## config.mk

```make
export PLATFORM = asap7
export DESIGN_NAME = dht11_sensor_if
export DESIGN_NICKNAME = d
export VERILOG_FILES = /design/src/rtl/dht11_pkg.sv /design/src/rtl/dht11_tick_gen.sv /design/src/rtl/dht11_sensor_if.sv
export SDC_FILE = /design/constraint.sdc
export NUM_CORES = 1
export LEC_CHECK = 0
export BUFFER_PORTS_ARGS = -buffer_cell BUFx2_ASAP7_75t_R
export CAP_MARGIN = 20
export CORE_MARGIN = 0.75
export CORE_UTILIZATION = 38
export CORNER = BC
export CTS_CLUSTER_DIAMETER = 20
export DETAILED_ROUTE_END_ITERATION = 7
export PLACE_DENSITY_LB_ADDON = 0.1
export SETUP_SLACK_MARGIN = 20.0
export SLEW_MARGIN = 20
export SYNTH_ARGS = -nofsm -noshare
export SYNTH_HDL_FRONTEND = slang
export SYNTH_SLANG_ARGS = --single-unit
```

## constraint.sdc

```tcl
# times in ps, capacitances in fF
create_clock -name sys_clk -period 1190 [get_ports sys_clk]
set_input_delay 59.5 -clock sys_clk [delete_from_list [all_inputs] [get_ports sys_clk]]
set_output_delay 59.5 -clock sys_clk [all_outputs]
set_load 2 [all_outputs]
```

## src/rtl/dht11_pkg.sv

```systemverilog
`timescale 1ns/1ps
// Shared DHT11 definitions: FSM states, frame geometry and the checksum rule.
// The byte positions are also used by the downstream ASCII formatter.
package dht11_pkg;

  localparam int FRAME_BITS   = 40;
  localparam int DATA_BITS    = 32;
  localparam int BYTE_W       = 8;
  localparam int HUM_INT_MSB  = 39;
  localparam int HUM_DEC_MSB  = 31;
  localparam int TEMP_INT_MSB = 23;
  localparam int TEMP_DEC_MSB = 15;
  localparam int CHECKSUM_MSB = 7;

  typedef enum logic [3:0] {
    ST_POWER_UP  = 4'd0,
    ST_IDLE      = 4'd1,
    ST_START_LOW = 4'd2,
    ST_WAIT_ACK  = 4'd3,
    ST_ACK_LOW   = 4'd4,
    ST_ACK_HIGH  = 4'd5,
    ST_BIT_LOW   = 4'd6,
    ST_BIT_HIGH  = 4'd7,
    ST_CHECK     = 4'd8
  } dht11_state_e;

  // Sum of the four data bytes modulo 256 must equal the trailing byte.
  function automatic logic frame_checksum_ok(input logic [FRAME_BITS-1:0] frame);
    logic [BYTE_W-1:0] sum_s;
    sum_s = frame[HUM_INT_MSB -: BYTE_W] + frame[HUM_DEC_MSB -: BYTE_W]
          + frame[TEMP_INT_MSB -: BYTE_W] + frame[TEMP_DEC_MSB -: BYTE_W];
    return (sum_s == frame[CHECKSUM_MSB -: BYTE_W]);
  endfunction

endpackage

```

## src/rtl/dht11_tick_gen.sv

```systemverilog
`timescale 1ns/1ps
// Free-running 1 us / 1 ms tick divider; both ticks are single-cycle
// registered pulses, the ms tick coinciding with every 1000th us tick.
module dht11_tick_gen #(
  parameter int CLK_FREQ_HZ = 50_000_000
) (
  input  logic sys_clk,
  input  logic sys_rst,
  output logic us_tick,
  output logic ms_tick
);

  localparam int US_DIV = CLK_FREQ_HZ / 1_000_000;
  localparam int US_W   = (US_DIV > 1) ? $clog2(US_DIV) : 1;
  localparam int MS_W   = 10;
  localparam logic [US_W-1:0] US_LAST = US_W'(US_DIV - 1);
  localparam logic [MS_W-1:0] MS_LAST = 10'd999;

  logic [US_W-1:0] us_cnt_r;
  logic [MS_W-1:0] ms_cnt_r;
  logic            us_wrap_s;
  logic            us_tick_r;
  logic            ms_tick_r;

  assign us_wrap_s = (us_cnt_r == US_LAST);

  // Cycle and microsecond counters with registered tick outputs.
  always_ff @(posedge sys_clk or posedge sys_rst) begin
    if (sys_rst) begin
      us_cnt_r  <= '0;
      ms_cnt_r  <= '0;
      us_tick_r <= 1'b0;
      ms_tick_r <= 1'b0;
    end else begin
      us_cnt_r  <= us_wrap_s ? '0 : us_cnt_r + 1'b1;
      if (us_wrap_s) begin
        ms_cnt_r <= (ms_cnt_r == MS_LAST) ? '0 : ms_cnt_r + 1'b1;
      end
      us_tick_r <= us_wrap_s;
      ms_tick_r <= us_wrap_s && (ms_cnt_r == MS_LAST);
    end
  end

  assign us_tick = us_tick_r;
  assign ms_tick = ms_tick_r;

endmodule

```

## src/rtl/dht11_sensor_if.sv

```systemverilog
`timescale 1ns/1ps
// DHT11 single-wire bus master: periodic trigger, 40-bit frame capture,
// checksum validation and publication of the 32-bit reading.
module dht11_sensor_if
  import dht11_pkg::*;
#(
  parameter int CLK_FREQ_HZ    = 50_000_000,
  parameter int POWER_UP_MS    = 1000,
  parameter int POLL_MS        = 2000,
  parameter int START_LOW_MS   = 20,
  parameter int BIT1_THRESH_US = 50,
  parameter int TIMEOUT_US     = 200
) (
  input  logic                 sys_clk,
  input  logic                 sys_rst,
  input  logic                 dht_in,
  output logic                 dht_drive_low,
  output logic [DATA_BITS-1:0] data_valid,
  output logic                 data_update,
  output logic                 checksum_err,
  output logic                 timeout_err,
  output logic                 busy
);

  localparam int TMO_W  = $clog2(TIMEOUT_US + 1);
  localparam int MS_MAX = (POWER_UP_MS > POLL_MS)
                        ? ((POWER_UP_MS > START_LOW_MS) ? POWER_UP_MS : START_LOW_MS)
                        : ((POLL_MS > START_LOW_MS) ? POLL_MS : START_LOW_MS);
  localparam int MS_W   = $clog2(MS_MAX + 1);

  localparam logic [TMO_W-1:0] TMO_CNT   = TMO_W'(TIMEOUT_US);
  localparam logic [TMO_W-1:0] BIT1_CNT  = TMO_W'(BIT1_THRESH_US);
  localparam logic [MS_W-1:0]  PU_CNT    = MS_W'(POWER_UP_MS);
  localparam logic [MS_W-1:0]  POLL_CNT  = MS_W'(POLL_MS);
  localparam logic [MS_W-1:0]  SL_CNT    = MS_W'(START_LOW_MS);
  localparam logic [MS_W-1:0]  MS_SAT    = MS_W'(MS_MAX);
  localparam logic [5:0]       LAST_BIT  = 6'(FRAME_BITS - 1);

  dht11_state_e state_r;
  dht11_state_e state_next_s;

  logic [1:0]            sync_r;
  logic                  line_prev_r;
  logic                  fall_s;
  logic                  rise_s;
  logic                  us_tick_s;
  logic                  ms_tick_s;
  logic [TMO_W-1:0]      us_cnt_r;
  logic [MS_W-1:0]       ms_cnt_r;
  logic [FRAME_BITS-1:0] shift_r;
  logic [5:0]            bit_cnt_r;
  logic                  timed_s;
  logic                  timeout_s;
  logic                  shift_en_s;
  logic                  bit_val_s;
  logic                  state_chg_s;

  logic                  dht_drive_low_r;
  logic [DATA_BITS-1:0]  data_valid_r;
  logic                  data_update_r;
  logic                  checksum_err_r;
  logic                  timeout_err_r;
  logic                  busy_r;

  dht11_tick_gen #(
    .CLK_FREQ_HZ (CLK_FREQ_HZ)
  ) u_tick_gen (
    .sys_clk (sys_clk),
    .sys_rst (sys_rst),
    .us_tick (us_tick_s),
    .ms_tick (ms_tick_s)
  );

  // Two-flop synchroniser plus previous-level flop for edge detection.
  always_ff @(posedge sys_clk or posedge sys_rst) begin
    if (sys_rst) begin
      sync_r      <= 2'b11;
      line_prev_r <= 1'b1;
    end else begin
      sync_r      <= {sync_r[0], dht_in};
      line_prev_r <= sync_r[1];
    end
  end

  assign fall_s      = line_prev_r & ~sync_r[1];
  assign rise_s      = ~line_prev_r & sync_r[1];
  assign timed_s     = (state_r == ST_WAIT_ACK) || (state_r == ST_ACK_LOW) ||
                       (state_r == ST_ACK_HIGH) || (state_r == ST_BIT_LOW) ||
                       (state_r == ST_BIT_HIGH);
  assign state_chg_s = (state_next_s != state_r);
  assign bit_val_s   = (us_cnt_r > BIT1_CNT);

  // Next-state decode; a phase timeout overrides every edge.
  always_comb begin
    state_next_s = state_r;
    timeout_s    = 1'b0;
    shift_en_s   = 1'b0;
    if (timed_s && (us_cnt_r == TMO_CNT)) begin
      timeout_s    = 1'b1;
      state_next_s = ST_IDLE;
    end else begin
      case (state_r)
        ST_POWER_UP: begin
          if (ms_cnt_r == PU_CNT) state_next_s = ST_START_LOW;
          else                    state_next_s = ST_POWER_UP;
        end
        ST_IDLE: begin
          if (ms_cnt_r == POLL_CNT) state_next_s = ST_START_LOW;
          else                      state_next_s = ST_IDLE;
        end
        ST_START_LOW: begin
          if (ms_cnt_r == SL_CNT) state_next_s = ST_WAIT_ACK;
          else                    state_next_s = ST_START_LOW;
        end
        ST_WAIT_ACK: begin
          if (fall_s) state_next_s = ST_ACK_LOW;
          else        state_next_s = ST_WAIT_ACK;
        end
        ST_ACK_LOW: begin
          if (rise_s) state_next_s = ST_ACK_HIGH;
          else        state_next_s = ST_ACK_LOW;
        end
        ST_ACK_HIGH: begin
          if (fall_s) state_next_s = ST_BIT_LOW;
          else        state_next_s = ST_ACK_HIGH;
        end
        ST_BIT_LOW: begin
          if (rise_s) state_next_s = ST_BIT_HIGH;
          else        state_next_s = ST_BIT_LOW;
        end
        ST_BIT_HIGH: begin
          if (fall_s) begin
            shift_en_s = 1'b1;
            if (bit_cnt_r == LAST_BIT) state_next_s = ST_CHECK;
            else                       state_next_s = ST_BIT_LOW;
          end else begin
            state_next_s = ST_BIT_HIGH;
          end
        end
        ST_CHECK: state_next_s = ST_IDLE;
        default:  state_next_s = ST_POWER_UP;
      endcase
    end
  end

  // State register.
  always_ff @(posedge sys_clk or posedge sys_rst) begin
    if (sys_rst) state_r <= ST_POWER_UP;
    else         state_r <= state_next_s;
  end

  // Per-phase counters restart on every state change; the transition cycle
  // itself counts as the first elapsed microsecond.
  always_ff @(posedge sys_clk or posedge sys_rst) begin
    if (sys_rst) begin
      us_cnt_r <= '0;
      ms_cnt_r <= '0;
    end else if (state_chg_s) begin
      us_cnt_r <= us_tick_s ? TMO_W'(1) : '0;
      ms_cnt_r <= '0;
    end else begin
      if (us_tick_s && (us_cnt_r != TMO_CNT)) us_cnt_r <= us_cnt_r + 1'b1;
      if (ms_tick_s && (ms_cnt_r != MS_SAT))  ms_cnt_r <= ms_cnt_r + 1'b1;
    end
  end

  // Frame shift register, MSB first; emptied after CHECK or an abort.
  always_ff @(posedge sys_clk or posedge sys_rst) begin
    if (sys_rst) begin
      shift_r   <= '0;
      bit_cnt_r <= '0;
    end else if (timeout_s || (state_r == ST_CHECK)) begin
      shift_r   <= '0;
      bit_cnt_r <= '0;
    end else if (shift_en_s) begin
      shift_r   <= {shift_r[FRAME_BITS-2:0], bit_val_s};
      bit_cnt_r <= bit_cnt_r + 1'b1;
    end
  end

  // Registered outputs, derived from the state being entered.
  always_ff @(posedge sys_clk or posedge sys_rst) begin
    if (sys_rst) begin
      dht_drive_low_r <= 1'b0;
      data_valid_r    <= '0;
      data_update_r   <= 1'b0;
      checksum_err_r  <= 1'b0;
      timeout_err_r   <= 1'b0;
      busy_r          <= 1'b0;
    end else begin
      dht_drive_low_r <= (state_next_s == ST_START_LOW);
      busy_r          <= (state_next_s != ST_IDLE) && (state_next_s != ST_POWER_UP);
      timeout_err_r   <= timeout_s;
      data_update_r   <= 1'b0;
      checksum_err_r  <= 1'b0;
      if (state_r == ST_CHECK) begin
        if (frame_checksum_ok(shift_r)) begin
          data_valid_r  <= shift_r[FRAME_BITS-1 -: DATA_BITS];
          data_update_r <= 1'b1;
        end else begin
          checksum_err_r <= 1'b1;
        end
      end
    end
  end

  assign dht_drive_low = dht_drive_low_r;
  assign data_valid    = data_valid_r;
  assign data_update   = data_update_r;
  assign checksum_err  = checksum_err_r;
  assign timeout_err   = timeout_err_r;
  assign busy          = busy_r;

endmodule
```

Word level (Yosys, flattened, before mapping)
Cells that the tools add are included.
Widths: inputs -> output; s select.
Storage, ports and cells
  word-level logic and storage cells: 97
  output and inout port bits: 37
  bits in registers: 127
  input bits: 3
Cells by class
  add/sub/neg operators: 8
  bitwise logic cells: 4
  reduce and logical (&&, ||, !) cells: 16
  order comparisons: 1
  muxes and demuxes: 30
  equal/unequal tests: 21
Operator list (number)
  $mux 40: 2
  $pmux 4 s9: 1
  $add 8x8->8: 3
  $mux 11: 2
  $mux 6: 3
  $eq 4x3->1 const B: 4
  $mux 8: 2
  $add 6x1->6 const B: 2
  $eq 4x2->1 const B: 3
  $eq 6x6->1 const B: 2
  $mux 1: 12
  $mux 4: 3
  $add 11x1->11 const B: 1
  $eq 11x10->1 const B: 1
  $eq 11x11->1 const B: 1
  $eq 11x5->1 const B: 1
  $ne 11x11->1 const B: 1
  $add 10x1->10 const B: 1
  $eq 10x10->1 const B: 1
  $mux 10: 1
  $add 8x1->8 const B: 1
  $eq 8x8->1: 1
  $eq 8x8->1 const B: 1
  $gt 8x6->1 const B: 1
  15 further kinds: 29

Longest topological paths before layout
Gate-level depths: netlist of run 1.
  depth in word-level cells: 9
  depth in mapped cells: 13
  depth with buffers taken out: 12

By module
Synthesis of run 1 repeated with hierarchy kept, for this count alone.
Second synthesis, totals
  cell total of the unflattened synthesis: 703
  area total of the unflattened synthesis: 103.926 µm²
By module, submodules not included
  dht11_sensor_if: instances 1, cells each 597, area an instance 88.836 µm², sequential area each 41.320 µm²
  dht11_tick_gen: instances 1, cells each 106, area an instance 15.090 µm², sequential area each 6.823 µm²

Least setup slack after synthesis of run 1
No wires, ideal clock.
  kind: register to register
  start point: reg shift_r[17]
  end point: reg data_valid_r[10], in the netlist data_valid[10]
  path slack: 797.5 ps
  path buffers: 1
  arrival: 377.9 ps
  setup time: 14.7 ps
  data required time: 1175.3 ps
  stages on the path, launching flop included: 13
  clock period less this slack: 392.5 ps
  path through: DFFASRHQNx1 INVx1 FAx1 FAx1 NAND2x1 FAx1 XOR2x2 XNOR2x2 AND4x1 AND3x1 AND4x1 BUFx2 OA21x2
On the way
  longest elaborated chain between the ends: 4
RTL lines
  from (decl): line dht11_sensor_if.sv:50  | logic [FRAME_BITS-1:0] shift_r;
  from (signal assigned): line dht11_sensor_if.sv:176  | shift_r <= {shift_r[FRAME_BITS-2:0], bit_val_s};
  $add 8x8->8 (2 in series): line dht11_pkg.sv:31  | + frame[TEMP_INT_MSB -: BYTE_W] + frame[TEMP_DEC_MSB -: BYTE_W];
  $eq 8x8->1: line dht11_pkg.sv:32  | return (sum_s == frame[CHECKSUM_MSB -: BYTE_W]);
  $reduce_and 2->1 (no line)
  to (signal assigned): line dht11_sensor_if.sv:198  | data_valid_r <= shift_r[FRAME_BITS-1 -: DATA_BITS];
  to (decl): line dht11_sensor_if.sv:59  | logic [DATA_BITS-1:0] data_valid_r;
Every way passes these cells.
A chain may end at the register's enable or synchronous reset.

Final worst setup path of run 1
  start point: reg shift_r[17]
  end point: reg data_valid_r[23], in the netlist data_valid[23]
Same word-level chain as after synthesis.

==> run summary, run 1 <==
drt pass-1 iters -> 4
f_max -> 2080 MHz
Avg WL per Cell -> 1.96 um
M4 GRT Util -> 0.0177
Adder-Cell Fraction of Synth Area -> 0.0312
most frequent cell after synthesis -> DFFASRHQNx1
GR Layer Usage M3 -> 0.165
vias in the first global route -> 6309
CTS root buf -> BUFx4
Final Cycle Share -> 0.403
Skew-Pair Late Insertion Delay -> 63 ps
Worst Hold Slack -> 7.56 ps
final hold violation count -> 0
Seq cells post-synth -> 127
Sink Count -> 127
Bufs on Longest Clock Path -> 2
final antenna-violating net count -> 0
Placer Congestion -> 0.560
CTS Buf Count -> 17
Static Leak -> 0.0607 uW
# H-tree levels -> 4
chip width -> 17.7 um
max-capacitance violation count -> 0
final-report max-slew violation count -> 0
slowest cell delay on critical path -> 90 ps
most used cell, CP -> FAx1
transition time at the pin with the least slew margin -> 234 ps
hpwl dp -> 1.26 mm
FFs w/ async S/R, synth -> 1.00
simple-gate share of the synthesized area -> 0.220
largest net degree at the start of global routing -> 52
Synth top area share -> 0.481
critical path type -> reg -> reg
GRT overflow -> 0
die height -> 17.7 um
status -> complete, no violations
hold_buf cts -> 1
CTS tree -> built
I/O Buffers -> 39
Setup TNS Final -> 0 ps
CTS resizes -> 0
Post-Synthesis Cells -> 681
First DRT Iteration DRCs -> 129
Tot GR Track Use -> 0.0751
busiest layer in global routing -> M3
worst path bufs/invs -> 1
arrival time worst endpoint -> 527 ps
unique cell type count in the Yosys netlist -> 35
Setup violations, final -> 0
Hold WC Path Type -> in -> reg
Post-CTS Setup Bufs -> 0
Initial Util -> 0.388
via count -> 6666
placement row count -> 59
Slew headroom -> 0.270
DIE AREA -> 314 um2
DRC -> 0
I/O Pins -> 40
CP max FO -> 33
Crit path max-delay family -> simple AND/OR/NAND/NOR gates
crit path time final -> 480 ps
synth cell count leaders -> DFFASRHQNx1 (127), INVx1 (120), OR3x1 (63)
Post-synth top flop -> DFFASRHQNx1
Fill cells -> 1316
top post-synthesis cells by area -> DFFASRHQNx1 (48%), OR3x1 (5.5%), INVx1 (5.2%)
Reg clk slew, reported paths -> 12 ps
CP cell instances -> INVx1, FAx1, FAx1, NAND2x1, FAx1, XOR2x2, XNOR2x2, AND4x1, AND3x1, AND4x1, OA21x2
main combinational cell family by area after synthesis -> simple AND/OR/NAND/NOR gates
first-pass GRT wire length -> 3.11 mm
Std-Cell Core Area -> 258 um2
Area Overhead vs Synth -> 15.0%
Net count, final -> 848
Routed WL -> 1.88 mm
layout cell share with drive strength beyond 1 -> 0.278
type of origin of the critical path -> register
CP max stage cell -> AND4x1
CP endpoint kind -> register
clock skew after layout -> 4.30 ps
maximum VDD drop -> 0.00105 V
diode count -> 0
routing usage on M2 -> 0.163
post-synthesis compound-gate area fraction -> 0.128
post-synthesis xor/xnor area fraction -> 0.0577
Ys Warns -> 1
Power Density -> 2430 nW/um2
Required @ worst endpoint -> 1237 ps
leading area contributor after synthesis -> DFFASRHQNx1
syn_area_per_cell -> 0.147 um2
RSZ-0062 raised after global routing -> no
vias per std cell -> 6.93
mapped cell area -> 100 um2
register area share after synthesis -> 0.481
[flip-flops by register name (all words and copies together), names as in the netlist, 2 cells and up]
register	count
shift_r	40
data_valid	32
ms_cnt_r	11
u_tick_gen.ms_cnt_r	10
us_cnt_r	8
bit_cnt_r	6
u_tick_gen.us_cnt_r	6
state_r	4
sync_r	2
[layout make-up]
cell class                      count  area, um2  share of cell area
Clock buffer                       22       4.37              0.0380
Clock inverter                     10      0.875             0.00760
Inverter                          122       5.39              0.0469
Multi-Input combinational cell    393       43.6               0.379
Sequential cell                   127       48.1               0.418
Tap cell                          118       3.44              0.0299
Tie cell                          127       5.55              0.0483
Timing Repair Buffer               43       3.65              0.0317
[worst register-to-register path, stage delays in order, from the launching register on]
cell	delay (ps)
DFFASRHQNx1	39
INVx1	18
FAx1	49
FAx1	74
NAND2x1	27
FAx1	23
XOR2x2	32
XNOR2x2	21
AND4x1	27
AND3x1	20
AND4x1	90
OA21x2	43
[cells in the final DEF (no fill, tap or decap), types with 3 or more instances in the layout]
cell type | netlist | layout
AOI21x1 | 3 | 3
OR5x1 | 38 | 38
INVx3 | 0 | 5
AND4x1 | 14 | 14
BUFx12 | 0 | 4
AND3x1 | 29 | 29
OAI21x1 | 8 | 8
OA21x2 | 38 | 38
FAx1 | 14 | 14
BUFx10 | 0 | 16
OR2x2 | 18 | 18
OR3x1 | 63 | 63
INVx5 | 0 | 4
NOR2x1 | 5 | 5
XNOR2x2 | 26 | 26
TIEHIx1 | 1 | 127
NAND2x1 | 34 | 34
AO221x1 | 3 | 3
DFFASRHQNx1 | 127 | 127
XOR2x2 | 10 | 10
OR4x1 | 9 | 9
OA211x2 | 45 | 45
AO21x1 | 7 | 7
INVx1 | 120 | 119
BUFx2 | 34 | 41
AND2x2 | 13 | 13
[layer usage]
layer | routed length (um) | up-vias
M2 | 721 | 3904
M5 | 39 | 0
M1 | - | 2472
M6 | 0 | 0
M7 | 0 | -
M3 | 1030 | 242
M4 | 93 | 48
[cell families (layout without fill, tap and decap cells)]
group / Yosys count / count (layout)
flops: 127 / 127
simple gates: 230 / 230
fa+ha+maj: 16 / 16
compound gates: 111 / 111
other cells: 1 / 127
xor+xnor: 36 / 36
buf+inv: 160 / 197
[report_power, final]
part	total, uW	leakage (uW)	internal, uW	switching, uW
Sequential	89.5	0.0128	89.2	0.210
Combinational	9.44	0.0431	1.18	8.21
Clock	180	0.00482	108	72.4
Total	279	0.0607	198	80.9
[path summary, 6_finish.rpt]
| kind | startpoint | endpoint | slack [ps] | depth (start not counted) |
|---|---|---|---|---|
| worst min register to register | sync_r[0] | sync_r[1] | 32 | 1 |
| max in group asynchronous | sys_rst | line_prev_r | 1058 | 4 |
| worst max register to register | shift_r[17] | data_valid[23] | 710 | 11 |
| min in group asynchronous | sys_rst | data_valid[26] | 12 | 3 |
| worst max-delay path | shift_r[17] | data_valid[23] | 710 | 11 |
| worst min-delay path | dht_in | sync_r[0] | 8 | 2 |
[through the flow]
step                      std cells  total power, uW   util  setup WS [ps]  instance area (um2)
after floorplan                 807             99.1      -            797                  106
after global placement          927             99.9  0.423            725                  109
after detailed placement        929              101  0.425            712                  110
after CTS                       962              281  0.446            709                  115
after global routing            962              287  0.446            688                  115
final                           962              279  0.446            710                  115
(Power assumes the default switching activity.)
==> run 2, diff against run 1 <==
clock period = 480 ps   (was 1190 ps; I/O delays follow)
==> run 2 against run 1 <==
  * Critical path depth is 2 higher
  * Highest routed layer unchanged
  * Wire length is 3.6% higher
  * Sequential power is 150% higher
  * Sequential share of layout area is 0.39 points lower
  * Critical path type unchanged
  * Global-route usage is 0.17 points higher
  * Maximum frequency is 11% higher
  * Register-to-register slack worse by 660 ps
  * Total power is 150% higher
  * Utilization is 0.42 points higher
==> run summary, run 2 (synthesis results as in run 1) <==
status -> complete, no violations
Power Density -> 5930 nW/um2 (+140%)
chip width -> 17.7 um (unchanged)
RSZ-0062 raised after global routing -> no
Tot GR Track Use -> 0.0767 (+0.00166)
vias in the first global route -> 6248 (-0.97%)
DIE AREA -> 314 um2 (unchanged)
routing usage on M2 -> 0.171 (+0.00762)
CTS Buf Count -> 17 (unchanged)
Net count, final -> 862 (+1.7%)
hpwl dp -> 1.34 mm (+6.7%)
placement row count -> 59 (unchanged)
critical path type -> reg -> reg
Avg WL per Cell -> 2.00 um (+2.1%)
critical path endpoint -> data_valid[30]
start of the worst register-to-register path -> shift_r[17]
I/O Pins -> 40 (unchanged)
CTS tree -> built
register area -> 48.1 um2 (unchanged)
total power -> 689 uW (+150%)
Setup TNS Final -> 0 ps (unchanged)
fin cells -> 976 (+1.5%)
most frequent cells in the layout -> DFFASRHQNx1 (127), TIEHIx1 (127), INVx1 (119)
type of origin of the critical path -> register
Largest register FFs -> 40 (unchanged)
layout cell share with drive strength beyond 1 -> 0.290 (+0.0118)
GRT overflow -> 0 (unchanged)
CP max FO -> 22 (-33%)
CTS resizes -> 0 (unchanged)
Area Overhead vs Synth -> 16.1%
I/O Buffers -> 39 (unchanged)
largest net degree at the start of global routing -> 47 (-9.6%)
Routed WL -> 1.95 mm (+3.6%)
Critical R2R Capture -> data_valid[30]
f_max -> 2320 MHz (+11%)
final antenna-violating net count -> 0 (unchanged)
drt pass-1 iters -> 4 (unchanged)
Reg2Reg Setup Slack -> 48 ps (-662 ps)
Reg2Reg Depth -> 13 (+2)
Sink Count -> 127 (unchanged)
via count -> 6789 (+1.8%)
CTS root buf -> BUFx4
transition time at the pin with the least slew margin -> 161 ps (-72.9 ps)
Final Cycle Share -> 0.900 (+0.496)
Fill cells -> 1313 (-0.23%)
Std-Cell Core Area -> 258 um2 (unchanged)
Skew-Pair Late Insertion Delay -> 62 ps (about the same)
multi-input combinational cell area -> 43.6 um2 (unchanged)
Reg clk slew, reported paths -> 12 ps (about the same)
final hold violation count -> 0 (unchanged)
GR Layer Usage M3 -> 0.166 (+0.00133)
busiest layer in global routing -> M2
M4 GRT Util -> 0.0194 (+0.00173)
First DRT Iteration DRCs -> 173 (+34%)
vias per std cell -> 6.96 (+0.38%)
die height -> 17.7 um (unchanged)
diode count -> 0 (unchanged)
DRC -> 0 (unchanged)
first-pass GRT wire length -> 3.18 mm (+2.1%)
Hold WC Path Type -> in -> reg
arrival time worst endpoint -> 478 ps (-49 ps)
max-capacitance violation count -> 0 (unchanged)
M2 wire length -> 756 um (+4.9%)
Crit. Startpoint -> shift_r[17]
CP endpoint kind -> register
Slew headroom -> 0.498 (+0.228)
Placed Cells -> 937 (+0.86%)
routed length on M3 -> 1.05 mm (+2.4%)
Setup violations, final -> 0 (unchanged)
crit path time final -> 432 ps (-48.2 ps)
clock skew after layout -> 4.61 ps (+0.309 ps)
Placer Congestion -> 0.560 (-0.11%)
final-report max-slew violation count -> 0 (unchanged)
worst hold path depth -> 5 (+3)
Worst Hold Slack -> 9.00 ps (+1.44 ps)
Static Leak -> 0.0619 uW (+1.9%)
Initial Util -> 0.388 (unchanged)
# H-tree levels -> 4 (unchanged)
Bufs on Longest Clock Path -> 2 (unchanged)
most flop-heavy register -> shift_r
WL M4 -> 101 um (+8.6%)
maximum VDD drop -> 0.00210 V (+99%)
Required @ worst endpoint -> 526 ps (-711 ps)
run 2: through the flow:
step	area [um2]	setup slack (ps)	utilization
after floorplan	106	87.5	-
after global placement	110	58.2	0.425
after detailed placement	110	51.8	0.428
after CTS	116	49.3	0.450
after global routing	116	32.5	0.450
final	116	48.1	0.450
run 2: area by class of cell:
cell class | count | area share
multi-input cells | 393 | 0.376
well taps | 118 | 0.0296
flip-flops and latches | 127 | 0.414
repair buffers | 57 | 0.0412
inverters | 122 | 0.0464
clock buffers | 22 | 0.0372
clock inverters | 10 | 0.00766
tie cells | 127 | 0.0478
run 2: routing by layer:
layer,part of all wire,up-vias
M7,0,-
M6,0,0
M5,0.019,0
M4,0.052,45
M3,0.54,276
M2,0.39,3967
M1,-,2501
run 2: repair_timing:
action	CTS	global route
setup buffers	0	0
endpoints found under the hold margin	33	3
hold buffers	6	1
run 2: worst min-delay path by stage:
stage,end,slack [ps],start
detailed placement,sync_r[0],25,dht_in
CTS,data_valid[25],0.2,sys_rst
global route,sync_r[0],7,dht_in
global placement,sync_r[0],25,dht_in
floorplan,sync_r[0],14,dht_in
finish,sync_r[0],9,dht_in
run 2: power by group:
| part | total, uW | switching, uW | internal (uW) |
|---|---|---|---|
| clock | 442 | 179 | 263 |
| combinational | 24.9 | 20.9 | 4.05 |
| sequential | 222 | 0.481 | 221 |
| total | 689 | 201 | 488 |
run 2: critical path, stage by stage, from the launching register on:
cell and delay, ps:
DFFASRHQNx1 38, INVx1 19, FAx1 48, FAx1 72
NAND2x1 27, FAx1 23, INVx1 14, MAJx2 19
MAJx2 19, XNOR2x2 28, NAND3x1 31, BUFx3 34
OR5x1 23, OA21x2 16
==> run 3, diff against run 2 <==
PLACE_DENSITY = 0.58   (was not set)
PLACE_DENSITY_LB_ADDON = not set   (was 0.1)
RECOVER_POWER = 50   (was not set)
==> run 3 against run 2 <==
  * Final area shrank 0.69%
  * Worst setup slack gained 5.2 ps
  * First-iteration DRC count grew 10%
  * Critical path type unchanged
  * Highest routed layer unchanged
  * Cell count shrank 0.41%
  * Sequential power is essentially flat
==> run summary, run 3 (synthesis results as in run 1) <==
status -> complete, no violations
DIE AREA -> 314 um2 (unchanged)
DRC -> 0 (unchanged)
vias in the first global route -> 5947 (-4.8%)
largest net degree at the start of global routing -> 56 (+19%)
Area Overhead vs Synth -> 15.3%
final-report max-slew violation count -> 0 (unchanged)
Bufs on Longest Clock Path -> 2 (unchanged)
most frequent cells in the layout -> DFFASRHQNx1 (127), TIEHIx1 (127), INVx1 (120)
first-pass GRT wire length -> 2.97 mm (-6.4%)
Setup TNS Final -> 0 ps (unchanged)
WL M4 -> 106 um (+5.0%)
I/O Pins -> 40 (unchanged)
Skew-Pair Late Insertion Delay -> 63 ps (about the same)
arrival time worst endpoint -> 474 ps (-4 ps)
CTS root buf -> BUFx4
slowest cell delay on critical path -> 65 ps (-6 ps)
drt pass-1 iters -> 4 (unchanged)
Crit path max-delay family -> adder cells
Reg2Reg Depth -> 13 (unchanged)
Avg WL per Cell -> 1.86 um (-6.7%)
Final Util -> 0.447 (-0.00311)
transition time at the pin with the least slew margin -> 204 ps (+43.1 ps)
Net count, final -> 858 (-0.46%)
clock skew after layout -> 4.72 ps (+0.117 ps)
CP endpoint kind -> register
worst hold path depth -> 5 (unchanged)
critical path type -> reg -> reg
Hold WC Path Type -> in -> reg
final hold violation count -> 0 (unchanged)
Placer Congestion -> 0.546 (-2.4%)
Static Leak -> 0.0609 uW (-1.5%)
# H-tree levels -> 4 (unchanged)
CTS Buf Count -> 17 (unchanged)
Worst path depth -> 13 (unchanged)
type of origin of the critical path -> register
Slew headroom -> 0.363 (-0.135)
Highest Signal Layer -> M5
diode count -> 0 (unchanged)
die height -> 17.7 um (unchanged)
Routed WL -> 1.81 mm (-7.1%)
Sink Count -> 127 (unchanged)
max-capacitance violation count -> 0 (unchanged)
Initial Util -> 0.388 (unchanged)
Largest register FFs -> 40 (unchanged)
vias per std cell -> 6.75 (-2.9%)
CP cell instances -> INVx1, FAx1, INVx1, FAx1, FAx1, INVx1, MAJx2, MAJx2, AO221x1, XNOR2x2, AND4x1, BUFx6f, OA21x2
placement row count -> 59 (unchanged)
f_max -> 2340 MHz (+1.2%)
Power Density -> 5960 nW/um2 (+0.47%)
CTS resizes -> 0 (unchanged)
CP max FO -> 23 (+4.5%)
M2 wire length -> 737 um (-2.5%)
worst path bufs/invs -> 4 (+1)
hpwl dp -> 1.24 mm (-8.0%)
CP max stage cell -> FAx1
via count -> 6564 (-3.3%)
maximum VDD drop -> 0.00224 V (+7.0%)
Setup violations, final -> 0 (unchanged)
crit path time final -> 427 ps (-5.18 ps)
GRT overflow -> 0 (unchanged)
First DRT Iteration DRCs -> 191 (+10%)
chip width -> 17.7 um (unchanged)
routed length on M3 -> 939 um (-11%)
Std-Cell Core Area -> 258 um2 (unchanged)
most flop-heavy register -> shift_r
final antenna-violating net count -> 0 (unchanged)
CTS tree -> built
I/O Buffers -> 39 (unchanged)
RSZ-0062 raised after global routing -> no
layout cell share with drive strength beyond 1 -> 0.286 (-0.00450)
Tot GR Track Use -> 0.0720 (-0.00475)
Reg clk slew, reported paths -> 12 ps (about the same)
Final Cycle Share -> 0.889 (-0.0108)
Required @ worst endpoint -> 527 ps (about the same)
[run 3: final cells by class]
type,count,area [um2]
clock buffer,22,4.32
clock inverter,10,0.889
inverter,122,5.37
multi-input combinational,393,43.6
fill,1342,143
tie,127,5.55
sequential,127,48.1
tap,118,3.44
timing repair buffer,53,4.01
[run 3: stage by stage]
stage	hold slack, ps	instances	power [uW]	setup slack (ps)	instance area (um2)
2_1_floorplan	14.0	807	246	87.5	106
3_3_place_gp	25.2	932	248	45.6	110
3_5_place_dp	25.1	933	249	42.9	110
4_1_cts	0.968	971	694	40.0	116
5_1_grt	5.19	972	709	37.7	115
6_report	7.81	972	687	53.3	115
[run 3: path summary, 6_finish.rpt]
check / from / slack (ps) / to
max reg2reg: shift_r[18] / 53 / data_valid[1]
min: dht_in / 8 / sync_r[0]
max: shift_r[18] / 53 / data_valid[1]
min in group asynchronous: sys_rst / 35 / u_tick_gen.us_cnt_r[3]
max in group asynchronous: sys_rst / 284 / line_prev_r
min reg2reg: sync_r[0] / 31 / sync_r[1]
[run 3: metal layers]
layer	up-vias	global-route usage
M5	0	0.0164
M4	35	0.0184
M6	0	0
M3	240	0.150
M1	2492	-
M7	-	0
M2	3797	0.167
[run 3: repair_timing]
| action | CTS | global route |
|---|---|---|
| setup endpoints to repair | 0 | 2 |
| setup buffers | 0 | 1 |
| hold endpoints to repair | 31 | 0 |
| hold buffers | 6 | 0 |
[run 3: tightest hold or removal path: stages]
cell,delay (ps)
BUFx2,10
BUFx2,12
BUFx2,12
BUFx2,12
BUFx2,12
[run 3: report_power, final]
group | leakage (uW) | internal, uW | total [uW] | switching, uW
Combinational | 0.0434 | 1.95 | 22.1 | 20.1
Clock | 0.00476 | 263 | 443 | 180
Sequential | 0.0128 | 221 | 222 | 0.543
Total | 0.0609 | 486 | 687 | 201
